**src/rtl/fifo_depth_n_if.sv**
```systemverilog
// Enqueue/dequeue method bundle for fifo_depth_n, parameterised by payload width.
// Field mapping: enq_ena/enq_v/enq_rdy = in$enq__ENA/$v/__RDY; deq_ena/deq_rdy = out$deq__ENA/__RDY;
// first/first_rdy = out$first/out$first__RDY.
interface fifo_depth_n_if #(
  parameter int WIDTH = 32
) ();
  // Handshake: a method fires on a rising CLK edge where its __ENA and __RDY are both high;
  // raising __ENA while __RDY is low is a protocol violation and the strobe is dropped.
  logic             enq_ena;
  logic [WIDTH-1:0] enq_v;
  logic             enq_rdy;
  logic             deq_ena;
  logic             deq_rdy;
  logic [WIDTH-1:0] first;
  logic             first_rdy;

  modport master (
    output enq_ena, enq_v, deq_ena,
    input  enq_rdy, deq_rdy, first, first_rdy
  );

  modport slave (
    input  enq_ena, enq_v, deq_ena,
    output enq_rdy, deq_rdy, first, first_rdy
  );
endinterface

```
**src/rtl/fifo_depth_n.sv**
```systemverilog
// DEPTH-entry guarded FIFO with occupancy count, almost-full and sticky protocol-error flag.
// Optional macro FIFO_FULL_PASS_EN: accept an enq while full when a deq fires in the same cycle.
module fifo_depth_n #(
  parameter int WIDTH       = 32,
  parameter int DEPTH       = 4,
  parameter int AFULL_LEVEL = DEPTH - 1
) (
  input  logic                         CLK,
  input  logic                         RST,
  fifo_depth_n_if.slave                io,
  output logic [$clog2(DEPTH+1)-1:0]   count,
  output logic                         almost_full,
  output logic                         err
);

  localparam int PTR_W = (DEPTH > 1) ? $clog2(DEPTH) : 1;
  localparam int CNT_W = $clog2(DEPTH + 1);
  // Levels above DEPTH can never be reached; clamp so the threshold fits CNT_W+1 bits.
  localparam int AF_CLAMP = (AFULL_LEVEL > DEPTH) ? DEPTH + 1 : AFULL_LEVEL;
  localparam logic [CNT_W:0] AF_THRESH = (CNT_W + 1)'(AF_CLAMP);

  logic [WIDTH-1:0] mem [DEPTH];
  logic [PTR_W-1:0] rptr;
  logic [PTR_W-1:0] wptr;
  logic [CNT_W-1:0] cnt;

  logic empty;
  logic full;
  logic enq_fire;
  logic deq_fire;
  logic violation;

  function automatic logic [PTR_W-1:0] next_ptr(input logic [PTR_W-1:0] p);
    if (p == PTR_W'(DEPTH - 1)) return '0;
    else                        return p + PTR_W'(1);
  endfunction

  assign empty = (cnt == '0);
  assign full  = (cnt == CNT_W'(DEPTH));

`ifdef FIFO_FULL_PASS_EN
  // A deq in the same cycle frees the slot at wptr, so a full FIFO can still take data.
  assign io.enq_rdy = !full | io.deq_ena;
`else
  assign io.enq_rdy = !full;
`endif
  assign io.deq_rdy   = !empty;
  assign io.first_rdy = !empty;
  assign io.first     = empty ? '0 : mem[rptr];

  assign enq_fire  = io.enq_ena & io.enq_rdy;
  assign deq_fire  = io.deq_ena & io.deq_rdy;
  assign violation = (io.enq_ena & !io.enq_rdy) | (io.deq_ena & !io.deq_rdy);

  assign count       = cnt;
  assign almost_full = ({1'b0, cnt} >= AF_THRESH);

  // Payload storage carries no reset; empty gating keeps stale contents off the outputs.
  always_ff @(posedge CLK) begin
    if (enq_fire) mem[wptr] <= io.enq_v;
  end

  always_ff @(posedge CLK or posedge RST) begin
    if (RST) begin
      rptr <= '0;
      wptr <= '0;
      cnt  <= '0;
      err  <= 1'b0;
    end else begin
      if (enq_fire) wptr <= next_ptr(wptr);
      if (deq_fire) rptr <= next_ptr(rptr);
      case ({enq_fire, deq_fire})
        2'b10:   cnt <= cnt + CNT_W'(1);
        2'b01:   cnt <= cnt - CNT_W'(1);
        default: cnt <= cnt;
      endcase
      if (violation) err <= 1'b1;
    end
  end

`ifndef SYNTHESIS
  a_cnt_range: assert property (@(posedge CLK) disable iff (RST) cnt <= CNT_W'(DEPTH));
  a_ptr_range: assert property (@(posedge CLK) disable iff (RST)
    (rptr <= PTR_W'(DEPTH - 1)) && (wptr <= PTR_W'(DEPTH - 1)));
  a_ptr_gap:   assert property (@(posedge CLK) disable iff (RST)
    ((32'(rptr) + 32'(cnt)) % 32'(DEPTH)) == 32'(wptr));
`endif

endmodule

```
**src/flat_wrapper.sv**
```systemverilog
// flat-port wrapper written by rule: the top's interface ports become plain ports
module fifo_depth_n_flat 
#(
  parameter int WIDTH       = 32,
  parameter int DEPTH       = 4,
  parameter int AFULL_LEVEL = DEPTH - 1
)
  (CLK, RST, count, almost_full, err, io_enq_ena, io_enq_v, io_deq_ena, io_enq_rdy, io_deq_rdy, io_first, io_first_rdy);
  fifo_depth_n_if #(.WIDTH(WIDTH)) io_i ();
  input  logic CLK;
  input  logic RST;
  output logic [$clog2(DEPTH+1)-1:0] count;
  output logic almost_full;
  output logic err;
  input wire logic [$bits(io_i.enq_ena)-1:0] io_enq_ena;
  input wire logic [$bits(io_i.enq_v)-1:0] io_enq_v;
  input wire logic [$bits(io_i.deq_ena)-1:0] io_deq_ena;
  output wire logic [$bits(io_i.enq_rdy)-1:0] io_enq_rdy;
  output wire logic [$bits(io_i.deq_rdy)-1:0] io_deq_rdy;
  output wire logic [$bits(io_i.first)-1:0] io_first;
  output wire logic [$bits(io_i.first_rdy)-1:0] io_first_rdy;
  assign io_i.enq_ena = io_enq_ena;
  assign io_i.enq_v = io_enq_v;
  assign io_i.deq_ena = io_deq_ena;
  assign io_enq_rdy = io_i.enq_rdy;
  assign io_deq_rdy = io_i.deq_rdy;
  assign io_first = io_i.first;
  assign io_first_rdy = io_i.first_rdy;
  fifo_depth_n #(.WIDTH(WIDTH), .DEPTH(DEPTH), .AFULL_LEVEL(AFULL_LEVEL)) u_core (.CLK(CLK), .RST(RST), .io(io_i), .count(count), .almost_full(almost_full), .err(err));
endmodule
```
**config.mk**
```make
export PLATFORM = asap7
export DESIGN_NAME = fifo_depth_n_flat
export DESIGN_NICKNAME = d
export VERILOG_FILES = /design/src/rtl/fifo_depth_n_if.sv /design/src/rtl/fifo_depth_n.sv /design/src/flat_wrapper.sv
export SDC_FILE = /design/constraint.sdc
export NUM_CORES = 1
export LEC_CHECK = 0
export BUFFER_PORTS_ARGS = -buffer_cell BUFx2_ASAP7_75t_R
export CORE_ASPECT_RATIO = 0.7
export CORE_MARGIN = 1.5
export CORE_UTILIZATION = 64
export CORNER = TC
export DETAILED_ROUTE_END_ITERATION = 8
export PLACE_DENSITY = 0.87
export SLEW_MARGIN = 20
export SYNTH_ARGS = -nofsm -noshare
export SYNTH_HDL_FRONTEND = slang
export SYNTH_SLANG_ARGS = --single-unit
export TNS_END_PERCENT = 1
```
**constraint.sdc**
```tcl
# times in ps, capacitances in fF
create_clock -name CLK -period 580 [get_ports CLK]
set_input_delay 29 -clock CLK [delete_from_list [all_inputs] [get_ports CLK]]
set_output_delay 29 -clock CLK [all_outputs]
set_load 1 [all_outputs]
```
**asap7_excerpts/config.mk**
```make
# From asap7/config.mk (excerpt)
# The design's config.mk overrides what is set with ?=.
export DONT_USE_CELLS          = *x1p*_ASAP7* *xp*_ASAP7*
export DONT_USE_CELLS          += SDF* ICG*
export IO_PLACER_H             ?= M4
export IO_PLACER_V             ?= M5
export MIN_ROUTING_LAYER       ?= M2
export MIN_CLK_ROUTING_LAYER   ?= M4
export MAX_ROUTING_LAYER       ?= M7
```
**asap7_excerpts/tech.lef**
```lef
# From asap7/lef/asap7_tech_1x_201209.lef (excerpt)
LAYER M2
  TYPE ROUTING ;
  DIRECTION HORIZONTAL ;
  WIDTH 0.018 ;
  PITCH 0.045 0.036 ;
END M2
LAYER M3
  TYPE ROUTING ;
  DIRECTION VERTICAL ;
  PITCH 0.036 ;
  WIDTH 0.018 ;
END M3
LAYER M4
  TYPE ROUTING ;
  DIRECTION HORIZONTAL ;
  PITCH 0.048 ;
  WIDTH 0.024 ;
END M4
LAYER M5
  TYPE ROUTING ;
  DIRECTION VERTICAL ;
  PITCH 0.048 ;
  WIDTH 0.024 ;
END M5
LAYER M6
  TYPE ROUTING ;
  DIRECTION HORIZONTAL ;
  PITCH 0.064 ;
  WIDTH 0.032 ;
END M6
LAYER M7
  TYPE ROUTING ;
  DIRECTION VERTICAL ;
  PITCH 0.064 ;
  WIDTH 0.032 ;
  TYPE ROUTING ;
  DIRECTION VERTICAL ;
END M7
# From asap7/lef/asap7sc7p5t_28_R_1x_220121a.lef (excerpt)
SITE asap7sc7p5t
  CLASS CORE ;
  SIZE 0.054 BY 0.270 ;
END asap7sc7p5t
```
**asap7_excerpts/setRC.tcl**
```tcl
# From asap7/setRC.tcl (excerpt)
# kohm/um and fF/um, for estimates until the routed wires are extracted.
set_layer_rc -layer M2 -resistance 4.62311E-02 -capacitance 1.84542E-01
set_layer_rc -layer M3 -resistance 3.63251E-02 -capacitance 1.53955E-01
set_layer_rc -layer M4 -resistance 2.03083E-02 -capacitance 1.89434E-01
set_layer_rc -layer M5 -resistance 1.93005E-02 -capacitance 1.71593E-01
set_layer_rc -layer M6 -resistance 1.18619E-02 -capacitance 1.76146E-01
set_layer_rc -layer M7 -resistance 1.25311E-02 -capacitance 1.47030E-01
set_wire_rc -signal -resistance 3.23151E-02 -capacitance 1.73323E-01
set_wire_rc -clock -resistance 5.13971E-02 -capacitance 1.44549E-01
```
**asap7_excerpts/cells.lib**
```liberty
/* An excerpt, not the whole library; the values are those that the flow read. Cells: for some kinds
   of gate, the type with the most total area after synthesis of the first run. It also covers part
   of the worst setup path after synthesis of the first run. Some of that path's arcs have their
   delay table, with only the index points near the path's slews and loads. Of an arc's conditions,
   only those that set its delay on the path are kept. All files have the units and conditions of
   the first. Everything else is left out. */
/* asap7/lib/NLDM/asap7sc7p5t_AO_RVT_TT_nldm_211120.lib.gz */
library (asap7sc7p5t_AO_RVT_TT_nldm_211120) {
  delay_model : table_lookup;
  capacitive_load_unit (1,ff);
  leakage_power_unit : "1pW";
  time_unit : "1ps";
  voltage_unit : "1V";
  nom_temperature : 25;
  nom_voltage : 0.7;
  operating_conditions (PVT_0P7V_25C) {
    process : 1;
    temperature : 25;
    voltage : 0.7;
  }
  lu_table_template (delay_template_7x7_x1) {
    variable_1 : input_net_transition;
    variable_2 : total_output_net_capacitance;
  }
  cell (AO21x1_ASAP7_75t_R) {
    area : 0.08748;
    leakage_power () {
      value : 121.333;
    }
    pin (Y) {
      direction : output;
      function : "(A1 * A2) + (B)";
    }
    pin (A1) {
      direction : input;
      capacitance : 0.556025;
    }
    pin (A2) {
      direction : input;
      capacitance : 0.57002;
    }
    pin (B) {
      direction : input;
      capacitance : 0.570737;
    }
  }
  cell (AO21x2_ASAP7_75t_R) {
    area : 0.10206;
    pin (Y) {
      direction : output;
      function : "(A1 * A2) + (B)";
      timing () {
        related_pin : "B";
        timing_sense : positive_unate;
        timing_type : combinational;
        when : "(!A1 * A2)";
        cell_rise (delay_template_7x7_x1) {
          index_1 ("5, 10, 20, 40");
          index_2 ("1.44, 2.88");
          values ( \
            "15.6328, 18.9114", \
            "17.4474, 20.7418", \
            "20.6927, 23.9607", \
            "25.7721, 29.0122" \
          );
        }
      }
    }
    pin (A1) {
      direction : input;
      capacitance : 0.556339;
    }
    pin (A2) {
      direction : input;
      capacitance : 0.5718;
    }
    pin (B) {
      direction : input;
      capacitance : 0.572446;
    }
  }
}
/* asap7/lib/NLDM/asap7sc7p5t_INVBUF_RVT_TT_nldm_220122.lib.gz */
library (asap7sc7p5t_INVBUF_RVT_TT_nldm_211120) {
  lu_table_template (delay_template_7x7_x1) {
    variable_1 : input_net_transition;
    variable_2 : total_output_net_capacitance;
  }
  cell (BUFx6f_ASAP7_75t_R) {
    area : 0.1458;
    pin (Y) {
      direction : output;
      function : "A";
      timing () {
        related_pin : "A";
        timing_sense : positive_unate;
        timing_type : combinational;
        cell_fall (delay_template_7x7_x1) {
          index_1 ("10, 20, 40");
          index_2 ("5.76, 11.52");
          values ( \
            "19.9362, 23.7036", \
            "23.4789, 27.2467", \
            "29.6023, 33.501" \
          );
        }
      }
    }
    pin (A) {
      direction : input;
      capacitance : 1.20287;
    }
  }
}
/* asap7/lib/NLDM/asap7sc7p5t_OA_RVT_TT_nldm_211120.lib.gz */
library (asap7sc7p5t_OA_RVT_TT_nldm_211120) {
  lu_table_template (delay_template_7x7_x1) {
    variable_1 : input_net_transition;
    variable_2 : total_output_net_capacitance;
  }
  cell (OA31x2_ASAP7_75t_R) {
    area : 0.2187;
    pin (Y) {
      direction : output;
      function : "(A1 * B1) + (A2 * B1) + (A3 * B1)";
      timing () {
        related_pin : "A2";
        timing_sense : positive_unate;
        timing_type : combinational;
        cell_rise (delay_template_7x7_x1) {
          index_1 ("5, 10, 20");
          index_2 ("2.88, 5.76, 11.52");
          values ( \
            "29.8794, 36.5484, 48.5606", \
            "31.3509, 38.0123, 50.0268", \
            "34.4155, 41.0801, 53.0934" \
          );
        }
      }
    }
    pin (A1) {
      direction : input;
      capacitance : 0.881756;
    }
    pin (A2) {
      direction : input;
      capacitance : 0.886317;
    }
    pin (A3) {
      direction : input;
      capacitance : 1.06364;
    }
    pin (B1) {
      direction : input;
      capacitance : 0.5018;
    }
  }
}
/* asap7/lib/NLDM/asap7sc7p5t_SEQ_RVT_TT_nldm_220123.lib */
library (asap7sc7p5t_SEQ_RVT_TT_nldm_220123) {
  lu_table_template (delay_template_7x7) {
    variable_1 : input_net_transition;
    variable_2 : total_output_net_capacitance;
  }
  cell (DFFASRHQNx1_ASAP7_75t_R) {
    area : 0.37908;
    pin (QN) {
      direction : output;
      function : "IQN";
      timing () {
        related_pin : "CLK";
        timing_sense : non_unate;
        timing_type : rising_edge;
        cell_fall (delay_template_7x7) {
          index_1 ("5, 10, 20");
          index_2 ("0.72, 1.44");
          values ( \
            "52.3163, 58.133", \
            "54.0278, 59.8579", \
            "57.3852, 63.2169" \
          );
        }
      }
    }
    pin (CLK) {
      direction : input;
      capacitance : 0.462899;
    }
    pin (D) {
      direction : input;
      capacitance : 0.561679;
    }
    pin (RESETN) {
      direction : input;
      capacitance : 0.73979;
    }
    pin (SETN) {
      direction : input;
      capacitance : 1.07945;
    }
    ff (IQN,IQNN) {
      clear : "!SETN";
      clocked_on : "CLK";
      next_state : "!D";
      preset : "!RESETN";
    }
  }
  cell (DFFHQNx1_ASAP7_75t_R) {
    area : 0.2916;
    leakage_power () {
      value : 229.737;
    }
    pin (QN) {
      direction : output;
      function : "IQN";
    }
    pin (CLK) {
      direction : input;
      capacitance : 0.474736;
    }
    pin (D) {
      direction : input;
      capacitance : 0.558822;
    }
    ff (IQN,IQNN) {
      clocked_on : "CLK";
      next_state : "!D";
    }
  }
}
/* asap7/lib/NLDM/asap7sc7p5t_SIMPLE_RVT_TT_nldm_211120.lib.gz */
library (asap7sc7p5t_SIMPLE_RVT_TT_nldm_211120) {
  cell (NAND2x1_ASAP7_75t_R) {
    area : 0.08748;
    leakage_power () {
      value : 91.2355;
    }
    pin (Y) {
      direction : output;
      function : "(!A) + (!B)";
    }
    pin (A) {
      direction : input;
      capacitance : 0.990183;
    }
    pin (B) {
      direction : input;
      capacitance : 0.990331;
    }
  }
}
```
After elaboration in Yosys (flattened, before gate mapping):

Memories as Yosys holds them, arrays and structs flattened.
Index checks and enable logic that the tools add are counted.

* bitwise gates (word level): 5
* mux-type cells: 6
* $add $sub $neg: 4
* equal/unequal tests: 5
* reduce and logical (&&, ||, !) cells: 4
* $lt $le $gt $ge: 1

Operator list (number)
* two-way mux 32 bit: 1
* equality test 2 bit, second input constant: 3
* case mux 3 bit (2 select lines): 1
* adder 2 x 1 -> 2 bit, second input constant: 2
* AND 1 bit: 4
* two-way mux 2 bit: 2
* adder 3 x 1 -> 3 bit, second input constant: 1
* equality test 3 bit, second input constant: 1
* >= comparator 3 x 2 -> 1 bit, second input constant: 1
* logical NOT 3 bit: 1
* subtractor 3 x 1 -> 3 bit, second input constant: 1
* equality test 2 x 1 -> 1 bit, second input constant: 1
* logical NOT 1 bit: 2
* two-way mux 1 bit: 2
* nonzero test 2 bit: 1
* OR 1 bit: 1

* memories: 1
* RAM bits: 128
* register bits: 8

Memory list
* u_core.mem: words 4, bits a word 32, rd ports 1, clocked after memory_dff 0, write ports 1, line fifo_depth_n.sv:22 `logic [WIDTH-1:0] mem [DEPTH];`

Longest topological paths before layout:

Gate-level depths: netlist of the first run.

* word-level depth: 5
* depth in mapped cells: 7

Least setup slack after synthesis of the first run:

No wires, ideal clock.

* path type: register to register
* start: register u_core.cnt[0], in the netlist u_core.count[0]
* end: memory u_core.mem[3][14]
* clock period less this slack: 240.5 ps
* setup slack: 339.5 ps
* stages on the path, launching flop included: 8
* arrival: 222.8 ps
* required time: 562.3 ps
* buffers on the path: 3
* path through: DFFASRHQNx1 > BUFx6f > INVx4 > OA31x2 > BUFx6f > BUFx6f > AND3x1 > AO21x2

* cells in the longest elaborated chain, start to end: 5

Ends and longest elaborated chain
* from (decl): line fifo_depth_n.sv:25 `logic [CNT_W-1:0] cnt;`
* from (signal assigned): line fifo_depth_n.sv:73 `2'b10: cnt <= cnt + CNT_W'(1);`
* from (signal assigned): line fifo_depth_n.sv:74 `2'b01: cnt <= cnt - CNT_W'(1);`
* from (signal assigned): line fifo_depth_n.sv:75 `default: cnt <= cnt;`
* equality test 3 bit: line fifo_depth_n.sv:39 `assign full = (cnt == CNT_W'(DEPTH));`
* logical NOT 1 bit: line fifo_depth_n.sv:45 `assign io.enq_rdy = !full;`
* AND 1 bit: line fifo_depth_n.sv:51 `assign enq_fire = io.enq_ena & io.enq_rdy;`
* two-way mux 1 bit: line fifo_depth_n.sv:60 `if (enq_fire) mem[wptr] <= io.enq_v;`
* two-way mux 1 bit (not written as such): line fifo_depth_n.sv:60
* to (decl): line fifo_depth_n.sv:22

Every way passes these cells.

Worst setup path after layout of the first run:

* start: register u_core.rptr[1]
* end: output io_first[8]

* cells in the longest elaborated chain, start to end: 2

Ends and longest elaborated chain
* from (decl): line fifo_depth_n.sv:23 `logic [PTR_W-1:0] rptr;`
* from (signal assigned): line fifo_depth_n.sv:71 `if (deq_fire) rptr <= next_ptr(rptr);`
* memory (4 x 32 bit)
* two-way mux 32 bit: line fifo_depth_n.sv:49 `assign io.first = empty ? '0 : mem[rptr];`
* to (decl): line flat_wrapper.sv:20 `output wire logic [$bits(io_i.first)-1:0] io_first;`

Every way passes these cells.

Use of the excerpt's cells after synthesis of the first run:

Instances and area
* DFFHQNx1: number 128, area 37.325 um^2
* NAND2x1: number 99, area 8.661 um^2
* AO21x1: number 90, area 7.873 um^2
* DFFASRHQNx1: number 8, area 3.033 um^2
* AO21x2: number 10, area 1.021 um^2
* BUFx6f: number 4, area 0.583 um^2
* OA31x2: number 1, area 0.219 um^2
* other types (20): number 424, area 36.188 um^2
* total: number 764, area 94.901 um^2

Worst setup path after synthesis of the first run, arc by arc:

No wires, ideal clock.

* path type: register to register
* launch clock arrival: 0.0 ps

Arcs
* DFFASRHQNx1: arc CLK->QN, transitions rise->fall, input transition 0.0 ps, load 1.20 fF, cell delay 54.5 ps
* BUFx6f: arc A->Y, transitions fall->fall, input transition 25.6 ps, load 8.10 fF, cell delay 26.7 ps
* INVx4: arc A->Y, transitions fall->rise, input transition 14.2 ps, load 3.56 fF, cell delay 10.3 ps
* OA31x2: arc A2->Y, transitions rise->rise, input transition 11.8 ps, load 8.07 fF, cell delay 43.4 ps
* BUFx6f: arc A->Y, transitions rise->rise, input transition 41.5 ps, load 6.31 fF, cell delay 27.9 ps
* BUFx6f: arc A->Y, transitions rise->rise, input transition 14.5 ps, load 5.53 fF, cell delay 20.1 ps
* AND3x1: arc B->Y, transitions rise->rise, input transition 12.5 ps, load 0.57 fF, cell delay 23.9 ps
* AO21x2: arc B->Y, transitions rise->rise, input transition 11.8 ps, load 0.56 fF, cell delay 16.0 ps

* arrival: 222.8 ps
* required time: 562.3 ps
* setup slack: 339.5 ps

==> flow_metrics.py, run 1 <==
metrics = {
    "yosys": {
        "synth_seq_cells": 136,
        "yosysUniqueCellTypes": 27,
        "seq_area_frac_synth_pct": 42.5,
        "yosys-top-cells-area": "DFFHQNx1 (39%), NAND2x1 (9.1%), AO21x1 (8.3%)",
        "yosysTopAreaCell": "DFFHQNx1",
        "yosysWarnings": 1,
        "synth_top_area_share_pct": 39.3,
        "synthFlopType": "DFFHQNx1",
        "async_reset_ff_share_pct": 5.88,
        "syn_inst": 764,
        "synth_area_per_cell_sq_um": 0.124,
        "syn_area_sq_um": 94.9,
    },
    "run_status": {
        "status": "completed",
    },
    "hold_path": {
        "min_path_cells": 4,
        "hp-start": "io_enq_v[16]",
        "hold_end": "u_core.mem[1][16]$_DFFE_PP_",
        "min_path_type": "input port to flop",
    },
    "critical_path": {
        "path_class": "flop to primary output",
        "critPathMaxFanout": 34,
        "crit_path_cell_trace": "INVx1, OA211x2, OA21x2, BUFx2",
        "r2r_cells": 5,
        "critPathArrivalTime_ps": 532,
        "r2r_slack_ps": 204,
        "end_kind": "primary output",
        "start_kind": "flop",
        "critical_path.reg2reg.endpoint": "u_core.mem[2][9]$_DFFE_PP_",
        "crit_slowest_cell": "DFFASRHQNx1",
        "max_stage_delay_ps": 156,
        "critPathRequiredTime_ps": 551,
        "r2r_start": "u_core.count[0]$_DFFE_PP0P_",
        "startpoint": "u_core.rptr[1]$_DFFE_PP0P_",
    },
    "global_route": {
        "grt_usage_pct": 11.0,
        "grt_overflow_total": 0,
        "grt_max_degree": 99,
        "grt_pass1_wl_um": 3330,
        "grt_pass1_vias": 6814,
    },
    "finish": {
        "final_nets": 937,
        "drive_gt1_share_pct": 39.8,
        "area_growth_pct": 16.4,
        "diodes": 0,
    },
    "clocking": {
        "cts_tree": "built",
        "clock_path_buffers": 2,
        "cts.sinks": 136,
        "cts_buffers": 17,
        "clk_latency_ps": 85,
        "cts_max_level": 4,
        "clk_pin_slew_ps": 16,
        "cts-root-buf": "BUFx4",
        "cts_resized": 0,
    },
    "floorplanning": {
        "row_count": 37,
        "die_area_sq_um": 232,
        "ios": 76,
        "die_x_um": 17.6,
        "die_y_um": 13.2,
        "coreArea_sq_um": 145,
        "start_util_pct": 65.4,
    },
    "timing": {
        "fmaxAchievable_mhz": 1780,
        "worst_clock_skew_ps": 5.65,
        "worst_pin_slew_ps": 241,
        "hold_viol_final": 0,
        "rsz0062_at_grt": "no",
        "maxSlewHeadroom_pct": 24.6,
        "finalSetupViolCount": 0,
        "whs_ps": 2.86,
        "fin_crit_sh_pct": 96.7,
        "tns_ps": 0,
        "fin_crit_ps": 561,
        "finalMaxSlewViolations": 0,
    },
    "placed_design": {
        "dp_hpwl_um": 1200,
        "portBuffers": 75,
        "gp_congestion": 0.568,
    },
    "power_and_ir_drop": {
        "pwr-share-clk_pct": 16.5,
        "pwr_density_cell_nw_per_um2": 15100,
        "leakagePower_nw": 92.9,
        "p_int_mw": 1.09,
        "power.switching_mw": 0.576,
        "power_frac_comb_pct": 46.9,
        "ir_drop_mv": 4.63,
        "seq_power_share_pct": 36.7,
        "swShare_pct": 34.5,
        "p_total_mw": 1.67,
    },
    "routing": {
        "vias": 7635,
        "wirelength_um": 2090,
        "final_antenna_net_count": 0,
        "drt-initial-drc-count": 275,
        "drc": 0,
        "dr_wl_m4_um": 314,
        "first_pass_iters": 4,
        "routed-wl-m3_um": 969,
        "wl_per_cell_um": 2.11,
        "drt-m2-wl_um": 743,
        "viasPerCell": 7.73,
    },
    "flow_run": {
        "cap_violations": 0,
    },
}
registers in the layout, summed over array words and instances (netlist names):
name,cells
u_core.count,3
u_core.mem,128
u_core.wptr,2
u_core.rptr,2
u_core.err,1
cells by family after synthesis:
kind of cell / count (synthesis) / synth area share, %
XOR/XNOR: 4 / 0.676
AO/OA/AOI/OAI: 233 / 25.0
buffers and inverters: 179 / 11.1
flip-flops: 136 / 42.5
AND/OR/NAND/NOR: 211 / 20.7
other: 1 / 0.0461
layout make-up:
type | instances | area, sq um
Multi-Input combinational cell | 448 | 44.0
Inverter | 109 | 4.87
Sequential cell | 136 | 40.4
Tie cell | 8 | 0.350
Clock inverter | 4 | 0.321
Tap cell | 74 | 2.16
Timing Repair Buffer | 181 | 13.7
Fill cell | 650 | 34.6
Clock buffer | 28 | 4.78
worst max-delay path: cells and delay by family (launching register included):
family                 cells  cell delay (ps)
buffers and inverters      2              169
DFF                        1              156
AOI/OAI and AO/OA          2              119
metal layers:
| metal | global-route usage [%] | vias to the layer above | share of wire (%) |
|---|---|---|---|
| M7 | 0 | - | 0 |
| M6 | 0 | 2 | 0.096 |
| M5 | 3.28 | 4 | 2.8 |
| M4 | 3.05 | 71 | 15 |
| M3 | 20.5 | 703 | 46 |
| M2 | 26.9 | 3988 | 36 |
| M1 | - | 2867 | - |
synthesized netlist by cell type, types with 8 or more instances:
cell         instances
AND3x1              36
AND4x1              64
AO21x1              90
AO21x2              10
BUFx2               50
BUFx3               16
DFFASRHQNx1          8
DFFHQNx1           128
INVx1              106
NAND2x1             99
OA211x2             65
OA21x2              65
cell usage in the layout, fill, tap and decap left out:
master	count
NAND3x1	2
NAND2x1	99
OA31x2	1
BUFx6f	5
AO21x2	10
NAND2x2	1
BUFx4f	5
DFFASRHQNx1	8
BUFx2	172
OA211x2	65
NOR2x1	2
INVx3	5
INVx1	106
INVx5	1
AO221x1	1
AND2x2	1
DFFHQNx1	128
BUFx3	7
BUFx10	19
OR5x1	1
OR3x1	3
XNOR2x2	4
BUFx4	1
AO31x2	1
INVx4	1
OR4x1	2
AO21x1	90
TIEHIx1	8
OA21x2	65
AND4x1	64
AND3x1	36
power by group through the flow:
stage / Clock (mW) / Combinational [mW] / Sequential [mW]
detailed placement: 0 / 0.760 / 0.620
global route: 0.284 / 0.817 / 0.620
finish: 0.275 / 0.783 / 0.613
CTS: 0.274 / 0.775 / 0.612
floorplan: 0 / 0.664 / 0.592
global placement: 0 / 0.750 / 0.617
per-stage QoR:
stage / instance area, sq um / setup WS [ps] / utilization [%] / std cells
2_1_floorplan: 95.2 / 339 / - / 771
3_3_place_gp: 98.3 / 133 / 67.7 / 860
3_5_place_dp: 98.3 / 126 / 67.7 / 860
4_1_cts: 110 / 34.7 / 75.7 / 981
5_1_grt: 111 / 5.62 / 76.1 / 988
6_report: 111 / 19.1 / 76.1 / 988
worst max-delay path by stage:
| stage | endpoint | slack [ps] | cells after the start |
|---|---|---|---|
| finish | io_first[8] | 19 | 4 |
| global placement | io_first[8] | 133 | 4 |
| detailed placement | io_first[17] | 126 | 4 |
| CTS | io_first[17] | 35 | 4 |
| global route | io_first[8] | 6 | 4 |
| floorplan | u_core.mem[3][14]$_DFFE_PP_ | 339 | 7 |
repair_timing:
item | in CTS | in global routing
hold endpoints to repair | 139 | 10
hold buffers | 89 | 5
setup buffers | 0 | 0
Power figures use the tool's default switching activity.
==> run 2: changes to the inputs <==
--- a/config.mk
+++ b/config.mk
@@ -5,13 +5,13 @@
 export SDC_FILE = /design/constraint.sdc
 export NUM_CORES = 1
 export LEC_CHECK = 0
-export BUFFER_PORTS_ARGS = -buffer_cell BUFx2_ASAP7_75t_R
 export CORE_ASPECT_RATIO = 0.7
 export CORE_MARGIN = 1.5
-export CORE_UTILIZATION = 64
+export CORE_UTILIZATION = 65
 export CORNER = TC
 export DETAILED_ROUTE_END_ITERATION = 8
-export PLACE_DENSITY = 0.87
+export DONT_BUFFER_PORTS = 1
+export PLACE_DENSITY = 0.84
 export SLEW_MARGIN = 20
 export SYNTH_ARGS = -nofsm -noshare
 export SYNTH_HDL_FRONTEND = slang
==> run 2 against run 1 <==
Against the previous run:
- core utilization rose by 1.1 points
- wire length decreased by 2.4%
- register-to-register slack worse by 19 ps
- final area decreased by 2.0%
- die area decreased by 1.2%
- clock skew rose by 1.0 ps
- critical path type unchanged
- largest cell class unchanged
- largest power group unchanged
==> flow_metrics.py, run 2 (synthesis results as in run 1) <==
metrics = {
    "run_status": {
        "status": "completed",
    },
    "critical_path": {
        "r2r_slack_ps": 185,
        "r2r_cells": 5,
        "critical_path.reg2reg.endpoint": "u_core.mem[0][18]$_DFFE_PP_",
        "r2r_start": "u_core.wptr[1]$_DFFE_PP0P_",
        "critPathArrivalTime_ps": 396,
        "critPathRequiredTime_ps": 551,
        "path_class": "flop to primary output",
        "start_kind": "flop",
        "startpoint": "u_core.count[0]$_DFFE_PP0P_",
        "endpoint": "io_first[0]",
        "end_kind": "primary output",
        "critPathMaxFanout": 20,
    },
    "global_route": {
        "grt_usage_pct": 10.8,
        "grt_pass1_vias": 6630,
        "grt_overflow_total": 0,
        "grt_pass1_wl_um": 3180,
        "grt_max_degree": 87,
    },
    "placed_design": {
        "dp_hpwl_um": 1170,
        "gp_congestion": 0.543,
        "placed_cell_area_sq_um": 92.8,
        "portBuffers": 0,
        "dp_slack_ps": 211,
    },
    "finish": {
        "final_nets": 898,
        "nFillCells": 612,
        "drive_gt1_share_pct": 37.1,
        "fin_area_sq_um": 108,
        "diodes": 0,
        "layout_common_cells": "BUFx2 (128), DFFHQNx1 (128), INVx1 (106), NAND2x1 (99), AO21x1 (90)",
        "area_growth_pct": 14.1,
        "largest_reg_flops": 128,
        "regMostFlops": "u_core.mem",
        "multi_input_area_sq_um": 44.0,
        "layout.area.seq_sq_um": 40.4,
    },
    "floorplanning": {
        "die_area_sq_um": 229,
        "row_count": 36,
        "die_y_um": 13.1,
        "ios": 76,
        "coreArea_sq_um": 140,
        "die_x_um": 17.4,
        "start_util_pct": 67.7,
    },
    "timing": {
        "fmaxAchievable_mhz": 2350,
        "worst_pin_slew_ps": 239,
        "worst_clock_skew_ps": 6.66,
        "maxSlewHeadroom_pct": 25.3,
        "finalSetupViolCount": 0,
        "setup_slack_ps": 155,
        "finalMaxSlewViolations": 0,
        "fin_crit_sh_pct": 73.3,
        "tns_ps": 0,
        "fin_crit_ps": 425,
        "hold_viol_final": 0,
        "rsz0062_at_grt": "no",
    },
    "clocking": {
        "cts_max_level": 4,
        "clk_pin_slew_ps": 16,
        "ctsHoldBuffers": 114,
        "clk_latency_ps": 85,
        "cts_resized": 0,
        "cts-root-buf": "BUFx4",
        "cts_buffers": 17,
        "cts_setup_buffers": 0,
        "cts.sinks": 136,
        "cts_tree": "built",
        "clock_path_buffers": 2,
    },
    "power_and_ir_drop": {
        "pwr_density_cell_nw_per_um2": 15300,
        "ir_drop_mv": 4.89,
        "leakagePower_nw": 91.4,
    },
    "routing": {
        "final_antenna_net_count": 0,
        "viasPerCell": 7.72,
        "drt-initial-drc-count": 178,
        "drc": 0,
        "wirelength_um": 2040,
        "first_pass_iters": 4,
        "vias": 7299,
        "wl_per_cell_um": 2.16,
    },
    "hold_path": {
        "min_path_type": "input port to flop",
    },
    "flow_run": {
        "cap_violations": 0,
    },
}
==> run 2: cell count changes in the layout (fill, tap and decap cells not counted), sizes merged <==
cell  change
BUF      -44
INV       +4
==> run 2: stage by stage <==
| stage | hold slack, ps | utilization, % | cells | power, mW |
|---|---|---|---|---|
| 2_1_floorplan | 24.6 | - | 771 | 1.26 |
| 3_3_place_gp | 29.1 | 66.2 | 784 | 1.29 |
| 3_5_place_dp | 29.9 | 66.2 | 784 | 1.31 |
| 4_1_cts | 0.0760 | 76.0 | 929 | 1.64 |
| 5_1_grt | 0.0664 | 77.3 | 946 | 1.71 |
| 6_report | 0.343 | 77.3 | 946 | 1.66 |
==> run 2: how the worst min path moves through the flow <==
stage / from / slack, ps / cells after the start / to
after global routing: io_enq_v[1] / 0.07 / 4 / u_core.mem[1][1]$_DFFE_PP_
after CTS: io_enq_v[1] / 0.08 / 4 / u_core.mem[3][1]$_DFFE_PP_
after floorplan: RST / 25 / 1 / u_core.count[0]$_DFFE_PP0P_
after global placement: RST / 29 / 1 / u_core.count[1]$_DFFE_PP0P_
final: io_enq_v[1] / 0.3 / 4 / u_core.mem[1][1]$_DFFE_PP_
after detailed placement: RST / 30 / 1 / u_core.count[1]$_DFFE_PP0P_
==> run 2: report_power, final <==
| part | switching, mW | internal (mW) |
|---|---|---|
| clock network | 0.116 | 0.176 |
| registers | 0.0805 | 0.521 |
| logic | 0.378 | 0.388 |
==> run 2: worst max-delay path, stage by stage (launching register included) <==
cell,delay (ps)
DFFASRHQNx1,96
NAND3x1,100
BUFx3,65
OA21x2,35
==> run 2: metal layers <==
metal | vias to the layer above | GRT usage [%] | wire length (um)
M2 | 3816 | 24.4 | 714
M6 | 0 | 0 | 0
M1 | 2788 | - | -
M7 | - | 0 | 0
M5 | 0 | 2.40 | 49
M3 | 633 | 21.7 | 971
M4 | 62 | 3.91 | 304
==> run 2: layout make-up <==
class	instances	area share, %
Multi-Input combinational cell	448	40.6
Sequential cell	136	37.3
Timing Repair Buffer	142	10.4
Inverter	109	4.50
Clock buffer	23	4.39
Tap cell	72	1.94
Clock inverter	8	0.619
Tie cell	8	0.323
==> run 3: changes to the inputs <==
--- a/config.mk
+++ b/config.mk
@@ -7,11 +7,11 @@
 export LEC_CHECK = 0
 export CORE_ASPECT_RATIO = 0.7
 export CORE_MARGIN = 1.5
-export CORE_UTILIZATION = 65
+export CORE_UTILIZATION = 63
 export CORNER = TC
 export DETAILED_ROUTE_END_ITERATION = 8
 export DONT_BUFFER_PORTS = 1
-export PLACE_DENSITY = 0.84
+export PLACE_DENSITY = 0.81
 export SLEW_MARGIN = 20
 export SYNTH_ARGS = -nofsm -noshare
 export SYNTH_HDL_FRONTEND = slang
==> constraint.sdc (replaced) <==
# times in ps, capacitances in fF
create_clock -name CLK -period 430 [get_ports CLK]
set_input_delay 21.5 -clock CLK [delete_from_list [all_inputs] [get_ports CLK]]
set_output_delay 21.5 -clock CLK [all_outputs]
set_load 1 [all_outputs]
==> run 3 against run 2 <==
Against the previous run:
- register-to-register slack got worse by 110 ps
- core utilization fell by 1.7 points
- critical path type unchanged
- final area rose by 2.0%
- largest cell class unchanged
- clock power rose by 57%
- via count rose by 1.3%
- flip-flop and latch count did not move
==> flow_metrics.py, run 3 (synthesis results as in run 1) <==
metrics = {
    "power_and_ir_drop": {
        "ir_drop_mv": 7.42,
        "pwr_density_cell_nw_per_um2": 20700,
        "leakagePower_nw": 93.9,
    },
    "clocking": {
        "cts_tree": "built",
        "cts_buffers": 17,
        "clk_latency_ps": 84,
        "cts_resized": 0,
        "cts_setup_buffers": 0,
        "cts.sinks": 136,
        "cts-root-buf": "BUFx4",
        "clock_path_buffers": 2,
        "ctsHoldBuffers": 146,
        "cts_max_level": 4,
        "clk_pin_slew_ps": 15,
    },
    "finish": {
        "largest_reg_flops": 128,
        "stdcell_count": 968,
        "layout.area.seq_sq_um": 40.4,
        "regMostFlops": "u_core.mem",
        "drive_gt1_share_pct": 38.5,
        "area_growth_pct": 16.4,
        "fin_area_sq_um": 110,
        "layout_common_cells": "BUFx2 (146), DFFHQNx1 (128), INVx1 (106), NAND2x1 (99), AO21x1 (90)",
        "multi_input_area_sq_um": 44.0,
        "nFillCells": 645,
        "diodes": 0,
        "final_common_cell": "BUFx2",
        "final_nets": 917,
    },
    "hold_path": {
        "min_path_type": "input port to flop",
        "hp-start": "io_enq_ena",
    },
    "critical_path": {
        "critPathArrivalTime_ps": 336,
        "start_kind": "flop",
        "critPathTopFamily": "compound AO/OA/AOI/OAI gates",
        "r2r_cells": 5,
        "critPathRequiredTime_ps": 409,
        "crit_slowest_cell": "OA211x2",
        "endpoint": "io_first[15]",
        "r2r_start": "u_core.wptr[1]$_DFFE_PP0P_",
        "r2r_slack_ps": 78,
        "path_class": "flop to primary output",
        "crit_buf_inv": 1,
        "crit_path_cell_trace": "INVx1, OA211x2, OA21x2",
        "critical_path_cell_count": 3,
        "max_stage_delay_ps": 83,
        "critical_path.reg2reg.endpoint": "u_core.mem[0][1]$_DFFE_PP_",
        "critPathMaxFanout": 32,
        "startpoint": "u_core.rptr[1]$_DFFE_PP0P_",
        "end_kind": "primary output",
    },
    "routing": {
        "drc": 0,
        "drt-initial-drc-count": 162,
        "viasPerCell": 7.64,
        "wirelength_um": 2050,
        "final_antenna_net_count": 0,
        "drt-m2-wl_um": 724,
        "vias": 7391,
        "wl_per_cell_um": 2.12,
        "dr_wl_m4_um": 275,
        "first_pass_iters": 4,
        "routed-wl-m3_um": 1000,
    },
    "timing": {
        "setup_slack_ps": 72.9,
        "fmaxAchievable_mhz": 2800,
        "finalSetupViolCount": 0,
        "worst_pin_slew_ps": 202,
        "fin_crit_sh_pct": 83.0,
        "tns_ps": 0,
        "hold_viol_final": 0,
        "finalMaxSlewViolations": 0,
        "worst_clock_skew_ps": 6.40,
        "rsz0062_at_grt": "no",
        "maxSlewHeadroom_pct": 36.9,
        "fin_crit_ps": 357,
    },
    "run_status": {
        "status": "completed",
    },
    "flow_run": {
        "cap_violations": 0,
    },
    "floorplanning": {
        "die_x_um": 17.7,
        "ios": 76,
        "die_y_um": 13.3,
        "coreArea_sq_um": 146,
        "row_count": 37,
        "start_util_pct": 64.9,
        "die_area_sq_um": 234,
    },
    "placed_design": {
        "gp_congestion": 0.542,
        "dp.cells": 790,
        "dp_slack_ps": 93.4,
        "dp_hpwl_um": 1170,
        "placed_cell_area_sq_um": 93.3,
        "portBuffers": 0,
    },
    "global_route": {
        "grt_overflow_total": 0,
        "grt_usage_pct": 10.6,
        "grt_max_degree": 97,
        "grt_pass1_wl_um": 3270,
        "grt_pass1_vias": 6821,
    },
}
-- run 3: cell types whose count changed in the layout (fill, tap and decap cells not counted) --
cell	before	now
BUFx2	128	146
BUFx10	17	22
INVx5	3	0
INVx3	7	5
BUFx12f	1	0
BUFx16f	1	0
BUFx24	2	3
BUFx3	9	10
BUFx6f	4	5
INVx6	0	1
-- run 3: layout make-up --
type                    instances  area share, %
repair buffers                161           11.1
flip-flops and latches        136           36.5
well taps                      74           1.95
clock buffers                  28           5.56
multi-input cells             448           39.8
tie cells                       8          0.317
inverters                     109           4.41
clock inverters                 4          0.304
-- run 3: tightest hold or removal path: stages --
cell and delay, ps:
BUFx2 15, BUFx2 21, AO221x1 26, BUFx2 18
-- run 3: worst min path at each step --
stage                     slack, ps  cells past startpoint                          end
after floorplan                  17                      1  u_core.count[0]$_DFFE_PP0P_
after global placement           22                      1  u_core.count[1]$_DFFE_PP0P_
after detailed placement         22                      1  u_core.count[1]$_DFFE_PP0P_
after CTS                       0.3                      4       u_core.err$_DFFE_PP0P_
after global routing            0.7                      4       u_core.err$_DFFE_PP0P_
final                             3                      4       u_core.err$_DFFE_PP0P_
-- run 3: metal layers --
metal | track usage (%) | share of wire [%]
M7 | 0 | 0
M6 | 0 | 0
M5 | 2.25 | 2.3
M4 | 3.49 | 13
M3 | 21.6 | 49
M2 | 24.4 | 35
-- run 3: per-stage QoR --
step,total power [mW],utilization (%),hold WS [ps]
2_1_floorplan,1.69,-,17.1
3_3_place_gp,1.74,63.8,21.9
3_5_place_dp,1.76,63.8,22.3
4_1_cts,2.28,75.6,0.278
5_1_grt,2.36,75.6,0.678
6_report,2.29,75.6,3.05
-- run 3: report_power, final --
group | internal [mW] | switching (mW)
clock network | 0.303 | 0.155
logic | 0.515 | 0.509
registers | 0.703 | 0.107
total | 1.52 | 0.771
